$ cat src/rtl/gnr_node_lut.sv
// Boolean-network node: LANES one-bit gene states updated through a shared,
// runtime-programmable K-input truth table, with per-lane update dividers.
module gnr_node_lut #(
   parameter int LANES = 2,
   parameter int K     = 2,
   parameter int DIV_W = 2,
   parameter logic [(1<<K)-1:0] TT_INIT = {1'b0, {((1<<K)-1){1'b1}}}
) (
   input  logic                 clk,
   input  logic                 rst,
   input  logic                 reset_nos,
   input  logic [LANES-1:0]     init_state,
   input  logic [LANES-1:0]     start,
   input  logic [DIV_W-1:0]     div,
   input  logic [LANES*K-1:0]   in_vec,
   input  logic                 cfg_we,
   input  logic [(1<<K)-1:0]    cfg_tt,
   output logic [LANES-1:0]     state,
   output logic [LANES-1:0]     changed,
   output logic                 steady
);

   localparam int TT_W = 1 << K;

   logic [TT_W-1:0]  tt_reg;
   logic [LANES-1:0] state_reg, changed_reg, evaluated_reg, dirty_reg;
   logic             steady_reg;

   logic [LANES-1:0] eval_now, lut_out;
   logic [LANES-1:0] state_next, changed_next, evaluated_next, dirty_next;
   logic             steady_next;

   genvar gi;
   generate
      for (gi = 0; gi < LANES; gi++) begin : g_lane
         logic [DIV_W-1:0] phase_reg;
         logic [DIV_W-1:0] phase_next;

         // Lookup always reads the pre-edge table, so a same-cycle write is not seen.
         assign lut_out[gi]  = tt_reg[in_vec[gi*K +: K]];
         assign eval_now[gi] = start[gi] && (phase_reg == '0);

         assign state_next[gi]     = reset_nos   ? init_state[gi] :
                                     eval_now[gi] ? lut_out[gi]   : state_reg[gi];
         assign changed_next[gi]   = !reset_nos && eval_now[gi] && (lut_out[gi] != state_reg[gi]);
         assign evaluated_next[gi] = !reset_nos && (evaluated_reg[gi] || eval_now[gi]);
         assign dirty_next[gi]     = reset_nos    ? 1'b0 :
                                     eval_now[gi] ? (lut_out[gi] != state_reg[gi]) : dirty_reg[gi];

         // div is only captured on a reload, so changing it never disturbs a running count.
         assign phase_next = reset_nos           ? '0 :
                             !start[gi]          ? phase_reg :
                             (phase_reg == '0)   ? div : phase_reg - DIV_W'(1);

         always_ff @(posedge clk or negedge rst) begin
            if (!rst) begin
               phase_reg <= '0;
            end else begin
               phase_reg <= phase_next;
            end
         end
      end
   endgenerate

   assign steady_next = (&evaluated_next) & ~(|dirty_next);

   always_ff @(posedge clk or negedge rst) begin
      if (!rst) begin
         tt_reg        <= TT_INIT;
         state_reg     <= '0;
         changed_reg   <= '0;
         evaluated_reg <= '0;
         dirty_reg     <= '0;
         steady_reg    <= 1'b0;
      end else begin
         if (cfg_we) begin
            tt_reg <= cfg_tt;
         end
         state_reg     <= state_next;
         changed_reg   <= changed_next;
         evaluated_reg <= evaluated_next;
         dirty_reg     <= dirty_next;
         steady_reg    <= steady_next;
      end
   end

   assign state   = state_reg;
   assign changed = changed_reg;
   assign steady  = steady_reg;

endmodule
$ cat config.mk
export PLATFORM = asap7
export DESIGN_NAME = gnr_node_lut
export DESIGN_NICKNAME = d
export VERILOG_FILES = /design/src/rtl/gnr_node_lut.sv
export SDC_FILE = /design/constraint.sdc
export NUM_CORES = 1
export LEC_CHECK = 0
export BUFFER_PORTS_ARGS = -buffer_cell BUFx2_ASAP7_75t_R
export CAP_MARGIN = 20
export CORE_MARGIN = 1
export CORE_UTILIZATION = 55
export CORNER = TC
export CTS_CLUSTER_DIAMETER = 30
export DETAILED_ROUTE_END_ITERATION = 8
export PLACE_DENSITY = 0.92
export SLEW_MARGIN = 5
export SYNTH_ARGS = -nofsm -noshare
export SYNTH_HDL_FRONTEND = slang
export SYNTH_SLANG_ARGS = --single-unit
$ cat constraint.sdc
# times in ps, capacitances in fF
create_clock -name clk -period 410 [get_ports clk]
set_input_delay 41 -clock clk [delete_from_list [all_inputs] [get_ports clk]]
set_output_delay 41 -clock clk [all_outputs]
set_load 3 [all_outputs]
Yosys cells after proc, flatten, opt, wreduce, memory -nomap -nowiden:

Cells that the tools add are included.

* output and inout bits: 5
* input bits: 18
* logic and storage cells: 54
* flip-flop bits (word level): 17

* bitwise logic cells: 2
* $lt $le $gt $ge: 2
* eq/ne operators: 2
* reduce and logical (&&, ||, !) cells: 19
* mux-type cells: 18
* $add $sub $neg: 2

Operators with widths (count)
* $mux 2: 6
* $mux 1: 10
* $logic_and 1x1->1: 8
* $reduce_bool 2->1: 4
* $lt 2x3->1 const B: 2
* $bmux 1 s2: 2
* $logic_not 2->1: 2
* $sub 2x1->2 const B: 2
* $logic_or 1x1->1: 2
* $ne 1x1->1: 2
* $reduce_and 2->1: 1
* $reduce_or 2->1: 1
* $and 1x1->1: 1
* $logic_not 1->1: 1
* $not 1->1: 1

Longest topological paths before layout:

Gate-level depths: netlist of run 1.

* depth after elaboration: 8
* gate-level depth with buffers: 5
* gate-level depth less buffers: 5

Least setup slack after synthesis of run 1:

Ideal clock, no wire load.

* path kind: register to register
* start: reg tt_reg[2]
* end: reg steady_reg (netlist: steady)
* path buffers: 0
* slack: 192.6 ps
* library setup time: 8.5 ps
* clock period less this slack: 217.4 ps
* stages on the path, launching flop included: 6
* data arrival time: 208.9 ps
* data required time: 401.5 ps
* cells stage by stage: DFFASRHQNx1 -> NAND2x1 -> OA211x2 -> OR3x1 -> AO31x2 -> OA211x2

* cells in the longest elaborated chain, start to end: 8
* elaborated cells between the ends (all ways): 13
* classes of those cells: 2 x eq/ne; 8 x mux; 2 x bitwise; 1 x reduce/logical

RTL lines
* from (decl): line 25 `logic [TT_W-1:0] tt_reg;`
* from (signal assigned): line 77 `tt_reg <= cfg_tt;`
* $bmux 1 s2: line 40 `assign lut_out[gi] = tt_reg[in_vec[gi*K +: K]];`
* $mux 1 (not written as such): line 40
* $ne 1x1->1: line 48 `eval_now[gi] ? (lut_out[gi] != state_reg[gi]) : dirty_reg[gi];`
* $mux 1: line 48
* $mux 1: line 47 `assign dirty_next[gi] = reset_nos ? 1'b0 :`
* $reduce_or 2->1 (*): line 65 `assign steady_next = (&evaluated_next) & ~(|dirty_next);`
* $not 1->1 (*): line 65
* $and 1x1->1 (*): line 65
* via steady_next: line 31 `logic steady_next;`
* to (signal assigned): line 83 `steady_reg <= steady_next;`
* to (decl): line 27 `logic steady_reg;`

The timed path passes the listed nets; every way through them passes the cells marked *. The select of a mux whose other input is x is not followed.
A chain may end at the register's enable or synchronous reset.

Final worst setup path of run 1:

Same ends and word-level chain as after synthesis.

==> impl_metrics.env, run 1 <==
export IMPL_clockPowerShare=0.259
export IMPL_start_kind="register"
export IMPL_post_synth_instance_area_um2=12.9
export IMPL_ctsHoldBuffers=0
export IMPL_core_area_um2=22.1
export IMPL_htreeDepth=1
export IMPL_fin_crit_ps=227
export IMPL_p_int_w=0.0000629
export IMPL_crit_path_end_kind="register"
export IMPL_drc=0
export IMPL_wire_per_inst_um=1.26
export IMPL_drv_slew=0
export IMPL_std_cell_rows=17
export IMPL_power_density_mw_per_mm2=5820
export IMPL_num_vias=910
export IMPL_die_area_um2=46.8
export IMPL_rsz0062_at_grt="false"
export IMPL_setup_viol_count_final=0
export IMPL_viasPerCell=5.55
export IMPL_io_pins=23
export IMPL_dpl_cell_area_um2=16.0
export IMPL_min_delay_path_class="in2reg"
export IMPL_grt_max_degree=18
export IMPL_ys_seq_area_frac=0.500
export IMPL_ys_types=19
export IMPL_nets=149
export IMPL_final_cell_mix="27 x BUFx2, 17 x DFFASRHQNx1, 17 x TIEHIx1"
export IMPL_cp_max_fo=3
export IMPL_synthTopCellsByArea="DFFASRHQNx1 50%, OA211x2 7.2%, AO21x1 6.1%, OA21x2 5.5%, INVx1 5.1%"
export IMPL_drt_initial_drc_count=16
export IMPL_routabilityCongestion=0.504
export IMPL_cpMostUsedCell="OA211x2"
export IMPL_fmax_ghz=4.40
export IMPL_cts_sinks=17
export IMPL_die_w_um=6.84
export IMPL_cts_buffer_depth=2
export IMPL_hold_viol=0
export IMPL_ys_ff_latch=17
export IMPL_routed_wl_um=206
export IMPL_fin_crit_sh=0.554
export IMPL_finalInstanceArea_um2=16.4
export IMPL_syn_inst=89
export IMPL_finClkSkew_ps=2.78
export IMPL_power_total_w=0.0000954
export IMPL_grt_usage=0.0570
export IMPL_cts_root_buffer="BUFx2"
export IMPL_worst_pin_slew_ps=77.8
export IMPL_cp_cell_sequence="NAND2x1, OA211x2, OR3x1, AO31x2, OA211x2"
export IMPL_initial_utilization=0.584
export IMPL_drv_cap=0
export IMPL_clk_latency_ps=43
export IMPL_area_growth_pct=27.3
export IMPL_hold_worst_slack_ps=12.3
export IMPL_cts_tree="built"
export IMPL_synth_warnings=1
export IMPL_final_core_util=0.744
export IMPL_power_frac_comb=0.284
export IMPL_grt_first_pass_wirelength_um=353
export IMPL_worstRegToRegCells=5
export IMPL_grt_pass1_vias=913
export IMPL_drt_first_pass_iters=2
export IMPL_cts_resized=0
export IMPL_cts_buffers=3
export IMPL_slowest_delay_ps=74
export IMPL_syn_area_per_cell_um2=0.145
export IMPL_arrival_ps=267
export IMPL_outcome="finished clean"
export IMPL_power_leakage_nw=9.62
export IMPL_synth_top_area_share=0.500
export IMPL_swShare=0.341
export IMPL_seqPwrFrac=0.457
export IMPL_power_switching_w=0.0000325
export IMPL_clkTransAtPathRegs_ps=28
export IMPL_worstPathRequired_ps=450
export IMPL_antenna_cells=0
export IMPL_fin_setup_tns_ps=0
export IMPL_cts_setup_buffers=0
export IMPL_ant_nets=0
export IMPL_dieHeight_um=6.84
export IMPL_final_layout_size_suffix_gt1_frac=0.354
export IMPL_ir_drop_mv=2.53
export IMPL_relSlewSlack=0.757
export IMPL_cp_slowest_cell="DFFASRHQNx1"
export IMPL_hold_depth=2
export IMPL_synth_top_area_cell="DFFASRHQNx1"
export IMPL_hpwl_um=173
export IMPL_gr_total_overflow=0
export IMPL_critPathKind="reg2reg"
export IMPL_port_buffers=22
export IMPL_final_common_cell="BUFx2"
## worst max-delay path, delay by kind of cell (launching register included)
| kind | cells | cell delay [ps] |
|---|---|---|
| AO/OA/AOI/OAI | 3 | 100 |
| flip-flops | 1 | 74 |
| AND/OR/NAND/NOR | 2 | 50 |
## layer usage
layer / up-vias / routed length, µm / global-route usage
M1: 362 / - / -
M2: 479 / 67 / 0.111
M3: 54 / 104 / 0.114
M4: 15 / 18 / 0.0180
M5: 0 / 15 / 0.0377
M6: 0 / 0 / 0
M7: - / 0 / 0
## through the flow
step	cells	setup WS, ps
2_1_floorplan	105	193
3_3_place_gp	159	190
3_5_place_dp	159	187
4_1_cts	163	181
5_1_grt	164	177
6_report	164	183
## Yosys cell counts, drive strengths merged
library cell  instances
DFFASRHQN            17
INV                  15
AO21                  9
OA211                 8
NOR2                  7
OA21                  7
NAND2                 6
AOI21                 4
AND3                  2
AND4                  2
BUF                   2
NAND3                 2
OR3                   2
AND2                  1
AO31                  1
OAI21                 1
OR2                   1
TIEHI                 1
XNOR2                 1
## power by group through the flow
stage	registers (W)	logic, W	clock network [W]
after floorplan	0.0000442	0.0000199	0
after global placement	0.0000445	0.0000266	0
after detailed placement	0.0000447	0.0000270	0
after CTS	0.0000436	0.0000270	0.0000247
after global routing	0.0000438	0.0000287	0.0000261
final	0.0000436	0.0000271	0.0000247
## area by class of cell
cell class	count	area (µm²)
sequential	17	6.44
multi-input combinational	54	5.60
inverter	15	0.656
clock buffer	4	0.292
timing repair buffer	23	1.68
fill	124	5.66
tap	34	0.991
tie	17	0.744
## path summary, 6_finish.rpt
path	slack [ps]	to	start
worst max-delay path	183	steady	tt_reg[2]
worst max register to register	183	steady	tt_reg[2]
worst min-delay path	12	tt_reg[1]	cfg_tt[1]
worst min register to register	55	evaluated_reg[0]	evaluated_reg[0]
min in group asynchronous	15	dirty_reg[0]	rst
max in group asynchronous	348	tt_reg[1]	rst
## kinds of logic (layout without fill, tap and decap cells)
family	after synthesis	count (layout)	share of synthesized area
XOR/XNOR	1	1	0.0124
other	1	17	0.00339
buffers and inverters	17	42	0.0622
AO/OA/AOI/OAI	30	30	0.252
AND/OR/NAND/NOR	23	23	0.170
flip-flops	17	17	0.500
No activity file was read; power rests on OpenSTA's default activity.
==> inputs of run 2 (changes only) <==
--- a/config.mk
+++ b/config.mk
@@ -8,11 +8,11 @@
 export BUFFER_PORTS_ARGS = -buffer_cell BUFx2_ASAP7_75t_R
 export CAP_MARGIN = 20
 export CORE_MARGIN = 1
-export CORE_UTILIZATION = 55
+export CORE_UTILIZATION = 48
 export CORNER = TC
 export CTS_CLUSTER_DIAMETER = 30
 export DETAILED_ROUTE_END_ITERATION = 8
-export PLACE_DENSITY = 0.92
+export PLACE_DENSITY = 0.86
 export SLEW_MARGIN = 5
 export SYNTH_ARGS = -nofsm -noshare
 export SYNTH_HDL_FRONTEND = slang
==> constraint.sdc (replaced) <==
# times in ps, capacitances in fF
create_clock -name clk -period 200 [get_ports clk]
set_input_delay 20 -clock clk [delete_from_list [all_inputs] [get_ports clk]]
set_output_delay 20 -clock clk [all_outputs]
set_load 3 [all_outputs]
==> run 2 against run 1 <==
  * The run now ends with negative setup slack unresolved
  * Clock-buffer cell count did not move
  * Setup slack worse by 210 ps
  * Routed wire length rose by 8.7%
  * Largest cell class unchanged
  * Via count is 6.9% higher
  * Utilization fell by 1.9 points
  * Final cell count grew 13%
  * Clock skew up 0.61 ps
  * Non-clock buffer count increased by 20
  * Fmax grew 1.0%
  * Critical endpoint unchanged
  * First-iteration DRC count increased by 81%
==> impl_metrics.env, run 2 (synthesis gave the netlist of run 1 again) <==
export IMPL_outcome="complete, but fails checks"
export IMPL_violations="negative setup slack"
export IMPL_ant_nets=0
export IMPL_worstReg2RegStart="tt_reg[2]"
export IMPL_worst_pin_slew_ps=60.7
export IMPL_wire_per_inst_um=1.20
export IMPL_power_leakage_nw=11.6
export IMPL_arrival_ps=265
export IMPL_dieHeight_um=7.18
export IMPL_setup_ws_ps=-25.0
export IMPL_drt_first_pass_iters=2
export IMPL_std_cell_rows=18
export IMPL_initial_utilization=0.517
export IMPL_final_cell_mix="37 x BUFx2, 17 x DFFASRHQNx1, 17 x TIEHIx1"
export IMPL_setup_viol_count_final=7
export IMPL_cts_root_buffer="BUFx2"
export IMPL_drt_initial_drc_count=29
export IMPL_final_core_util=0.725
export IMPL_relSlewSlack=0.810
export IMPL_r2r_end="steady"
export IMPL_hp_start="cfg_we"
export IMPL_top_usage_layer="M3"
export IMPL_min_delay_path_class="in2reg"
export IMPL_fin_setup_tns_ps=-84.6
export IMPL_finClkSkew_ps=3.39
export IMPL_drc=0
export IMPL_finalInstanceArea_um2=18.1
export IMPL_grt_max_degree=15
export IMPL_routed_wl_um=224
export IMPL_fin_crit_ps=225
export IMPL_htreeDepth=1
export IMPL_multiInputGateArea_um2=5.60
export IMPL_grt_first_pass_wirelength_um=380
export IMPL_hold_viol=0
export IMPL_worstRegToRegCells=5
export IMPL_critPathKind="reg2reg"
export IMPL_routabilityCongestion=0.468
export IMPL_drv_slew=0
export IMPL_die_w_um=7.18
export IMPL_start_kind="register"
export IMPL_clkTransAtPathRegs_ps=29
export IMPL_post_place_ws_ps=-21.3
export IMPL_io_pins=23
export IMPL_power_total_w=0.000206
export IMPL_fmax_ghz=4.44
export IMPL_cp_max_fo=3
export IMPL_port_buffers=22
export IMPL_clk_latency_ps=44
export IMPL_cts_buffer_depth=2
export IMPL_grt_use_m3=0.134
export IMPL_gr_usage_m4=0.0189
export IMPL_hold_depth=2
export IMPL_final_layout_size_suffix_gt1_frac=0.440
export IMPL_final_common_cell="BUFx2"
export IMPL_cts_buffers=3
export IMPL_grt_usage=0.0589
export IMPL_reg2reg_slack_ps=-25
export IMPL_num_vias=973
export IMPL_cts_sinks=17
export IMPL_ir_drop_mv=6.17
export IMPL_die_area_um2=51.6
export IMPL_regArea_um2=6.44
export IMPL_grt_pass1_vias=999
export IMPL_core_area_um2=24.9
export IMPL_m2_usage=0.106
export IMPL_hold_end="tt_reg[2]"
export IMPL_power_density_mw_per_mm2=11400
export IMPL_cts_tree="built"
export IMPL_viasPerCell=5.23
export IMPL_gr_total_overflow=0
export IMPL_hpwl_um=178
export IMPL_area_growth_pct=40.2
export IMPL_crit_path_end_kind="register"
export IMPL_worstPathRequired_ps=240
export IMPL_drv_cap=0
export IMPL_antenna_cells=0
export IMPL_rsz0062_at_grt="true"
export IMPL_nets=169
export IMPL_fill_cells=133
export IMPL_dpl_cell_area_um2=16.9
export IMPL_fin_crit_sh=1.13
[run 2: worst max-delay path, cell delays in order (launching register included)]
cell and delay [ps]:
DFFASRHQNx1 73, NAND2x1 12, OA211x2 42, OR3x1 37, AO31x2 23, OA211x2 34
[run 2: worst max-delay path by stage]
| stage | from | to | slack, ps | cells after the start |
|---|---|---|---|---|
| 6_report | tt_reg[2] | steady | -25 | 5 |
| 2_1_floorplan | tt_reg[2] | steady | -17 | 5 |
| 4_1_cts | tt_reg[2] | steady | -27 | 5 |
| 3_3_place_gp | tt_reg[2] | steady | -17 | 5 |
| 5_1_grt | tt_reg[2] | steady | -30 | 5 |
| 3_5_place_dp | tt_reg[2] | steady | -21 | 5 |
[run 2: stage by stage]
stage,instances,hold WS [ps]
final,186,3.90
after global routing,186,1.33
after CTS,185,2.29
after detailed placement,170,32.7
after global placement,170,31.8
after floorplan,105,-6.67
[run 2: timing repair]
item                                    4_1_cts  5_1_grt
hold buffers                                 11        0
pin swaps                                     3        5
gates resized for setup                       0        0
hold endpoints to repair                     24        0
endpoints found under the setup margin        7        7
setup buffers                                 0        1
[run 2: area by class of cell]
class                           instances  area share
Clock buffer                            4      0.0161
Inverter                               15      0.0363
Multi-Input combinational cell         54       0.310
Sequential cell                        17       0.357
Tap cell                               36      0.0581
Tie cell                               17      0.0412
Timing Repair Buffer                   43       0.182
[run 2: routing by layer]
layer	share of wire	wire length (µm)	vias to the layer above
M7	0	0	-
M6	0	0	0
M5	0.049	11	0
M4	0.071	16	13
M3	0.53	118	42
M2	0.34	77	516
M1	-	-	402
[run 2: power breakdown]
part / switching (W) / total (W) / internal [W] / leakage [nW]
logic: 0.0000327 / 0.0000677 / 0.0000350 / 8.56
clock network: 0.0000309 / 0.0000513 / 0.0000204 / 0.273
registers: 0.00000584 / 0.0000873 / 0.0000815 / 2.74
total: 0.0000694 / 0.000206 / 0.000137 / 11.6
